===== src/rtl/instruction_decode_stage_if.sv =====
// -----------------------------------------------------------------------------
// instruction_decode_stage_if
// Bundles the upstream instruction handshake, the downstream decoded-instruction
// handshake, the flush request and the accepted-instruction counter of the
// instruction decode stage.
//   master : the surroundings (fetch side drives instructions and flush,
//            execute side drives out_ready)
//   slave  : the decode stage itself
// Ports carried:
//   flush, in_valid, in_ready, in_instr, in_pc_plus4,
//   out_valid, out_ready, out_opcode, out_rs, out_rt, out_rd, out_shamt,
//   out_funct, out_imm_ext, out_jump_target, out_pc_plus4, out_type,
//   accept_count
// -----------------------------------------------------------------------------
interface instruction_decode_stage_if #(
  parameter int MEM_WIDTH  = 32,
  parameter int ADDR_WIDTH = 32,
  parameter int DATA_WIDTH = 32,
  parameter int CNT_WIDTH  = 16
);
  logic                  flush;
  logic                  in_valid;
  logic                  in_ready;
  logic [MEM_WIDTH-1:0]  in_instr;
  logic [ADDR_WIDTH-1:0] in_pc_plus4;
  logic                  out_valid;
  logic                  out_ready;
  logic [5:0]            out_opcode;
  logic [4:0]            out_rs;
  logic [4:0]            out_rt;
  logic [4:0]            out_rd;
  logic [4:0]            out_shamt;
  logic [5:0]            out_funct;
  logic [DATA_WIDTH-1:0] out_imm_ext;
  logic [ADDR_WIDTH-1:0] out_jump_target;
  logic [ADDR_WIDTH-1:0] out_pc_plus4;
  logic [1:0]            out_type;
  logic [CNT_WIDTH-1:0]  accept_count;

  modport master (
    output flush, in_valid, in_instr, in_pc_plus4, out_ready,
    input  in_ready, out_valid, out_opcode, out_rs, out_rt, out_rd, out_shamt,
           out_funct, out_imm_ext, out_jump_target, out_pc_plus4, out_type,
           accept_count
  );

  modport slave (
    input  flush, in_valid, in_instr, in_pc_plus4, out_ready,
    output in_ready, out_valid, out_opcode, out_rs, out_rt, out_rd, out_shamt,
           out_funct, out_imm_ext, out_jump_target, out_pc_plus4, out_type,
           accept_count
  );
endinterface


===== src/rtl/instruction_decode_stage.sv =====
// -----------------------------------------------------------------------------
// instruction_decode_stage
// MIPS32 instruction decode stage with a two-entry elastic buffer.
// Incoming words are decoded combinationally and the decoded record is stored
// in a head register (which drives every out_* field) or, when the head is
// occupied and not leaving, in a skid register. in_ready is a registered
// "skid empty" flag, so upstream never sees a combinational path from
// out_ready. flush empties both entries; accept_count counts accepted words.
// Ports:
//   clk   : rising-edge clock
//   rst_n : synchronous active-low reset
//   bus   : instruction_decode_stage_if.slave (handshakes, fields, counter)
// -----------------------------------------------------------------------------
module instruction_decode_stage #(
  parameter int MEM_WIDTH  = 32,
  parameter int ADDR_WIDTH = 32,
  parameter int DATA_WIDTH = 32,
  parameter int CNT_WIDTH  = 16
) (
  input  logic                         clk,
  input  logic                         rst_n,
  instruction_decode_stage_if.slave    bus
);

  localparam logic [5:0] OP_SPECIAL = 6'h00;
  localparam logic [5:0] OP_J       = 6'h02;
  localparam logic [5:0] OP_JAL     = 6'h03;
  localparam logic [5:0] OP_ANDI    = 6'h0C;
  localparam logic [5:0] OP_ORI     = 6'h0D;
  localparam logic [5:0] OP_XORI    = 6'h0E;

  localparam logic [1:0] TYPE_R = 2'b00;
  localparam logic [1:0] TYPE_I = 2'b01;
  localparam logic [1:0] TYPE_J = 2'b10;

  typedef struct packed {
    logic [5:0]            opcode;
    logic [4:0]            rs;
    logic [4:0]            rt;
    logic [4:0]            rd;
    logic [4:0]            shamt;
    logic [5:0]            funct;
    logic [DATA_WIDTH-1:0] imm_ext;
    logic [ADDR_WIDTH-1:0] jump_target;
    logic [ADDR_WIDTH-1:0] pc_plus4;
    logic [1:0]            itype;
  } dec_t;

  // Full field decode of one instruction word.
  function automatic dec_t decode(input logic [MEM_WIDTH-1:0]  instr,
                                  input logic [ADDR_WIDTH-1:0] pc_plus4);
    dec_t d;
    d          = '0;
    d.opcode   = instr[31:26];
    d.rs       = instr[25:21];
    d.rt       = instr[20:16];
    d.rd       = instr[15:11];
    d.shamt    = instr[10:6];
    d.funct    = instr[5:0];
    d.pc_plus4 = pc_plus4;
    // Jump target keeps the PC+4 region above bit 27 and replaces the low
    // 28 bits with the word-aligned 26-bit index.
    d.jump_target = (pc_plus4 & ~ADDR_WIDTH'(28'hFFF_FFFF))
                  | ADDR_WIDTH'({instr[25:0], 2'b00});
    case (instr[31:26])
      OP_ANDI, OP_ORI, OP_XORI: d.imm_ext = DATA_WIDTH'(instr[15:0]);
      default:                  d.imm_ext = DATA_WIDTH'($signed(instr[15:0]));
    endcase
    case (instr[31:26])
      OP_SPECIAL:   d.itype = TYPE_R;
      OP_J, OP_JAL: d.itype = TYPE_J;
      default:      d.itype = TYPE_I;
    endcase
    return d;
  endfunction

  dec_t                 head_r;
  dec_t                 skid_r;
  logic                 head_valid_r;
  logic                 skid_valid_r;
  logic                 in_ready_r;
  logic [CNT_WIDTH-1:0] accept_count_r;

  dec_t head_s;
  dec_t skid_s;
  dec_t dec_s;
  logic head_valid_s;
  logic skid_valid_s;
  logic accept_s;
  logic consume_s;

  assign dec_s     = decode(bus.in_instr, bus.in_pc_plus4);
  assign accept_s  = bus.in_valid & in_ready_r & ~bus.flush;
  assign consume_s = head_valid_r & bus.out_ready;

  // Next-state of the two-entry buffer; flush empties both entries.
  always_comb begin
    head_s       = head_r;
    skid_s       = skid_r;
    head_valid_s = head_valid_r;
    skid_valid_s = skid_valid_r;
    if (bus.flush) begin
      head_valid_s = 1'b0;
      skid_valid_s = 1'b0;
    end else if (consume_s) begin
      if (skid_valid_r) begin
        // Skid advances into the head; a concurrent accept refills the skid.
        head_s       = skid_r;
        head_valid_s = 1'b1;
        if (accept_s) begin
          skid_s       = dec_s;
          skid_valid_s = 1'b1;
        end else begin
          skid_valid_s = 1'b0;
        end
      end else begin
        if (accept_s) begin
          head_s       = dec_s;
          head_valid_s = 1'b1;
        end else begin
          head_valid_s = 1'b0;
        end
      end
    end else begin
      if (accept_s) begin
        if (head_valid_r) begin
          // in_ready was high, so the skid is known to be empty here.
          skid_s       = dec_s;
          skid_valid_s = 1'b1;
        end else begin
          head_s       = dec_s;
          head_valid_s = 1'b1;
        end
      end else begin
        head_valid_s = head_valid_r;
      end
    end
  end

  // Buffer state, registered ready flag and accept counter.
  always_ff @(posedge clk) begin
    if (!rst_n) begin
      head_r         <= '0;
      skid_r         <= '0;
      head_valid_r   <= 1'b0;
      skid_valid_r   <= 1'b0;
      in_ready_r     <= 1'b1;
      accept_count_r <= '0;
    end else begin
      head_r       <= head_s;
      skid_r       <= skid_s;
      head_valid_r <= head_valid_s;
      skid_valid_r <= skid_valid_s;
      in_ready_r   <= ~skid_valid_s;
      if (accept_s) begin
        accept_count_r <= accept_count_r + CNT_WIDTH'(1);
      end else begin
        accept_count_r <= accept_count_r;
      end
    end
  end

  assign bus.in_ready        = in_ready_r;
  assign bus.out_valid       = head_valid_r;
  assign bus.out_opcode      = head_r.opcode;
  assign bus.out_rs          = head_r.rs;
  assign bus.out_rt          = head_r.rt;
  assign bus.out_rd          = head_r.rd;
  assign bus.out_shamt       = head_r.shamt;
  assign bus.out_funct       = head_r.funct;
  assign bus.out_imm_ext     = head_r.imm_ext;
  assign bus.out_jump_target = head_r.jump_target;
  assign bus.out_pc_plus4    = head_r.pc_plus4;
  assign bus.out_type        = head_r.itype;
  assign bus.accept_count    = accept_count_r;

endmodule

===== src/flat_wrapper.sv =====
// flat-port wrapper written by rule: the top's interface ports become plain ports
module instruction_decode_stage_flat 
#(
  parameter int MEM_WIDTH  = 32,
  parameter int ADDR_WIDTH = 32,
  parameter int DATA_WIDTH = 32,
  parameter int CNT_WIDTH  = 16
)
  (clk, rst_n, bus_flush, bus_in_valid, bus_in_instr, bus_in_pc_plus4, bus_out_ready, bus_in_ready, bus_out_valid, bus_out_opcode, bus_out_rs, bus_out_rt, bus_out_rd, bus_out_shamt, bus_out_funct, bus_out_imm_ext, bus_out_jump_target, bus_out_pc_plus4, bus_out_type, bus_accept_count);
  instruction_decode_stage_if #(.MEM_WIDTH(MEM_WIDTH), .ADDR_WIDTH(ADDR_WIDTH), .DATA_WIDTH(DATA_WIDTH), .CNT_WIDTH(CNT_WIDTH)) bus_i ();
  input  logic clk;
  input  logic rst_n;
  input wire logic [$bits(bus_i.flush)-1:0] bus_flush;
  input wire logic [$bits(bus_i.in_valid)-1:0] bus_in_valid;
  input wire logic [$bits(bus_i.in_instr)-1:0] bus_in_instr;
  input wire logic [$bits(bus_i.in_pc_plus4)-1:0] bus_in_pc_plus4;
  input wire logic [$bits(bus_i.out_ready)-1:0] bus_out_ready;
  output wire logic [$bits(bus_i.in_ready)-1:0] bus_in_ready;
  output wire logic [$bits(bus_i.out_valid)-1:0] bus_out_valid;
  output wire logic [$bits(bus_i.out_opcode)-1:0] bus_out_opcode;
  output wire logic [$bits(bus_i.out_rs)-1:0] bus_out_rs;
  output wire logic [$bits(bus_i.out_rt)-1:0] bus_out_rt;
  output wire logic [$bits(bus_i.out_rd)-1:0] bus_out_rd;
  output wire logic [$bits(bus_i.out_shamt)-1:0] bus_out_shamt;
  output wire logic [$bits(bus_i.out_funct)-1:0] bus_out_funct;
  output wire logic [$bits(bus_i.out_imm_ext)-1:0] bus_out_imm_ext;
  output wire logic [$bits(bus_i.out_jump_target)-1:0] bus_out_jump_target;
  output wire logic [$bits(bus_i.out_pc_plus4)-1:0] bus_out_pc_plus4;
  output wire logic [$bits(bus_i.out_type)-1:0] bus_out_type;
  output wire logic [$bits(bus_i.accept_count)-1:0] bus_accept_count;
  assign bus_i.flush = bus_flush;
  assign bus_i.in_valid = bus_in_valid;
  assign bus_i.in_instr = bus_in_instr;
  assign bus_i.in_pc_plus4 = bus_in_pc_plus4;
  assign bus_i.out_ready = bus_out_ready;
  assign bus_in_ready = bus_i.in_ready;
  assign bus_out_valid = bus_i.out_valid;
  assign bus_out_opcode = bus_i.out_opcode;
  assign bus_out_rs = bus_i.out_rs;
  assign bus_out_rt = bus_i.out_rt;
  assign bus_out_rd = bus_i.out_rd;
  assign bus_out_shamt = bus_i.out_shamt;
  assign bus_out_funct = bus_i.out_funct;
  assign bus_out_imm_ext = bus_i.out_imm_ext;
  assign bus_out_jump_target = bus_i.out_jump_target;
  assign bus_out_pc_plus4 = bus_i.out_pc_plus4;
  assign bus_out_type = bus_i.out_type;
  assign bus_accept_count = bus_i.accept_count;
  instruction_decode_stage #(.MEM_WIDTH(MEM_WIDTH), .ADDR_WIDTH(ADDR_WIDTH), .DATA_WIDTH(DATA_WIDTH), .CNT_WIDTH(CNT_WIDTH)) u_core (.clk(clk), .rst_n(rst_n), .bus(bus_i));
endmodule

===== config.mk =====
export PLATFORM = asap7
export DESIGN_NAME = instruction_decode_stage_flat
export DESIGN_NICKNAME = d
export VERILOG_FILES = /design/src/rtl/instruction_decode_stage_if.sv /design/src/rtl/instruction_decode_stage.sv /design/src/flat_wrapper.sv
export SDC_FILE = /design/constraint.sdc
export NUM_CORES = 1
export LEC_CHECK = 0
export ABC_AREA = 1
export BUFFER_PORTS_ARGS = -buffer_cell BUFx2_ASAP7_75t_R
export CAP_MARGIN = 20
export CORE_MARGIN = 2
export CORE_UTILIZATION = 56
export CORNER = BC
export DETAILED_ROUTE_END_ITERATION = 12
export PLACE_DENSITY = 0.95
export SYNTH_ARGS = -nofsm -noshare
export SYNTH_HDL_FRONTEND = slang
export SYNTH_SLANG_ARGS = --single-unit
export TNS_END_PERCENT = 100

===== constraint.sdc =====
# times in ps, capacitances in fF
create_clock -name clk -period 290 [get_ports clk]
set_input_delay 87 -clock clk [delete_from_list [all_inputs] [get_ports clk]]
set_output_delay 87 -clock clk [all_outputs]
set_load 1 [all_outputs]

# Yosys cells after proc, flatten, opt, wreduce, memory -nomap -nowiden
# Cells that the tools add are included.
# totals
input_bits	69
wordCells	69
out_inout_bits	148
regBits	279
# classes
n_mux	20
addsub	1
bitwise_logic	7
n_reduce_logical	9
eq_ne	8
# op_table
op	count
130-bit 2-to-1 mux	9
32-bit 2-to-1 mux	1
32-bit by 28-bit OR with 32-bit output	1
6-bit by 4-bit equality test with 1-bit output (second input constant)	3
16-bit by 1-bit adder with 16-bit output (second input constant)	1
6-bit by 2-bit equality test with 1-bit output (second input constant)	2
1-bit 2-to-1 mux	9
6-bit logical NOT	1
2-bit nonzero test	3
5-bit AND reduction	1
2-bit inequality test (second input constant)	2
2-bit one-hot mux with 2 select lines	1
4-bit AND reduction	1
2-bit OR reduction	2
1-bit AND	3
1-bit inverter	3
3-bit OR reduction	1
2-bit by 1-bit inequality test with 1-bit output (second input constant)	1

# Longest topological paths before layout
# depth
ltp_word	7
ltp_mapped	10
ltp_nobuf	9

# Worst setup path after synthesis
# Ideal clock, no wire load.
# synth_path
path_type	input-to-reg
from	input bus_in_valid
to	register u_core.skid_r[114] (netlist name)
setup_slack_ps	50.7
arrival_ps	224.0
setup_time_ps	15.4
t_required_ps	274.6
n_path_buf	2
path_stages	9
path_cell_list	INVx1 -> NOR3x2 -> NAND2x2 -> NAND2x1 -> NAND2x2 -> BUFx12f -> BUFx6f -> OAI21x1 -> NOR2x2
# synth_between
elab_chain_cells	4
word_cells_on_any_way	5
classes_between	eq/ne (1); bitwise (2); reduce/logical (2)
# synth_lines
item	line_no	text
from (decl)	flat_wrapper.sv:14	input wire logic [$bits(bus_i.in_valid)-1:0] bus_in_valid;
1-bit AND (*) (2 in series)	instruction_decode_stage.sv:93	assign accept_s = bus.in_valid & in_ready_r & ~bus.flush;
2-bit inequality test (no line) / 2-bit nonzero test (equally long branches)	n/a	
5-bit AND reduction (no line) (*)	n/a	
to (signal assigned)	instruction_decode_stage.sv:151	skid_r <= skid_s;
to (decl)	instruction_decode_stage.sv:78	dec_t skid_r;
# Mark *: on every way between the ends. The rest lies on a longest branch, timed or not.
# A chain may end at the register's enable or synchronous reset.

==> results.ini <==
[floorplan]
die_area_sq_um=360
pin_count=217
rows=54
core_area_sq_um=217
chipHeight_um=19.0
start_util=0.579
die_w_um=19.0

[synth]
syn_inst=1006
synth.cells.most_frequent=NAND2x1, DFFHQNx1, NOR2x1
yosys_warnings=1
mappedNetlistArea_sq_um=126
ys_ff_latch=153
synth_most_common_cell=NAND2x1
ys_types=28
async_flop_share=0
ys_seq_area_frac=0.355
yosys.area.top_type=DFFHQNx1
synth_top_cell_area_share=0.355
avgSynthCellArea_sq_um=0.125
synth_area_leaders=DFFHQNx1, NAND2x1, NOR2x1, OAI21x1, AOI21x1
synth_ff_type=DFFHQNx1

[cts]
holdBufCountCts=0
clk_pin_slew_worst_paths_ps=13
cts.sinks=153
cts.repair.resized=0
cts_tree=done
postCtsSetupBuffers=0
clk_path_buf_depth=2
clkLatencyLatePin_ps=62
cts_root_buf=BUFx4
numCtsBuffers=17
h-tree-depth=4

[timing]
relSlewSlack=0.464
drv_slew=0
rsz0062_at_grt=false
worstMarginPinSlew_ps=171
timing.hold.ws_ps=36.5
setup_viol=0
fin_skew_ps=4.69
finalCriticalPeriod_ps=246
worst_slack_ps=44.5
fin_tns_setup_ps=0
timing.fmax_mhz=4070
final_hold_viol_count=0
period_share=0.847

[critical_path]
startpoint_type=flop
path_class=flop to output port
critPathRequiredTime_ps=203
end_kind=output port
path_max_fanout=17
r2r_cells=9
cp_data_arrival_time_ps=159

[routing]
wl_per_cell_um=1.96
first_iter_violations=92
drc=0
drt_first_pass_iters=4
route.antenna.remaining_nets=0
vias=8211
wirelength_um=2480
viasPerCell=6.50

[place]
pre_cts_slack_ps=17.5
portBuffers=214
place_congestion=0.548
placedInstanceArea_sq_um=137
placed_cells=1231
hpwl_um=1920

[grt]
grt_usage=0.0836
grt_overflow=0
first_global_vias=7920
grt_pass1_wl_um=3990
grt_max_degree=55

[pwr]
leakage_nw=94.4
total_power_mw=1.90
power_density_mw_per_mm2=13300
ir_worst_vdd_mv=4.46

[min_path]
min_path_type=primary input to flop
hold_depth=3

[final_layout]
finalNetCount=1211
final_area_sq_um=143
instances_no_fill=1263
area_growth_pct=13.9
finalCoreUtilization=0.659
insertedDiodeCount=0
layout-drive-gt1-share=0.345

[run]
drv_cap=0

[outcome]
status=finished, final reports clean

[routing by layer]
layer | wire length [um] | vias to the layer above | track usage | part of all wire
M4 | 286 | 148 | 0.0407 | 0.12
M1 | - | 3323 | - | -
M5 | 177 | 6 | 0.0361 | 0.071
M6 | 0 | 6 | 0 | 0
M3 | 1130 | 451 | 0.160 | 0.46
M7 | 0 | - | 0 | 0
M2 | 879 | 4277 | 0.174 | 0.35
[cell usage in the layout, fill, tap and decap left out, drive strengths merged]
cell,synthesis,layout
TIELO,1,2
AO21,69,69
AND4,2,2
NOR2,159,159
OAI22,2,2
NAND2,158,158
AOI21,72,72
OA211,3,3
AND3,8,8
OAI21,74,74
AND2,71,71
INV,102,105
NOR3,3,3
DFFHQN,153,153
CKINVDC,0,1
BUF,120,264
OA21,5,5
NAND3,4,4
[layout make-up]
| type | instances | area, sq um |
|---|---|---|
| Clock buffer | 28 | 5.67 |
| Multi-Input combinational cell | 630 | 65.5 |
| Fill cell | 1007 | 74.1 |
| Inverter | 102 | 4.56 |
| Sequential cell | 153 | 44.6 |
| Clock inverter | 4 | 0.612 |
| Tap cell | 108 | 3.15 |
| Tie cell | 2 | 0.0875 |
| Timing Repair Buffer | 236 | 19.0 |
[worst paths after layout]
check                             start                    endpoint  slack, ps
max          u_core.bus.out_imm_ext[30]         bus_out_imm_ext[27]         44
min                  bus_in_pc_plus4[1]            u_core.skid_r[3]         36
max reg2reg        u_core.bus.out_valid           u_core.skid_r[80]         69
min reg2reg  u_core.bus.accept_count[8]  u_core.bus.accept_count[8]         41
[sequential cells by signal, summed over array words and instances, names as in the netlist]
| signal | cells |
|---|---|
| u_core.bus.accept_count | 16 |
| u_core.bus.in_ready | 1 |
| u_core.bus.out_imm_ext | 17 |
| u_core.bus.out_jump_target | 3 |
| u_core.bus.out_opcode | 6 |
| u_core.bus.out_pc_plus4 | 31 |
| u_core.bus.out_rs | 4 |
| u_core.bus.out_rt | 4 |
| u_core.bus.out_type | 2 |
| u_core.bus.out_valid | 1 |
| u_core.skid_r | 67 |
| u_core.skid_valid_r | 1 |
[logic make-up after synthesis]
logic type | synth area share
AOI/OAI and AO/OA | 0.193
buffers and inverters | 0.124
DFF | 0.355
other | 0.000348
and+or+nand+nor | 0.329
[power breakdown]
part | internal [mW] | switching (mW)
Sequential | 0.815 | 0.00596
Combinational | 0.0853 | 0.114
Clock | 0.554 | 0.327
[worst max-delay path, cell delays in order (launching register included)]
cell and delay [ps]:
DFFHQNx1 34, INVx1 36, BUFx2 25
Power figures use the tool's default switching activity.
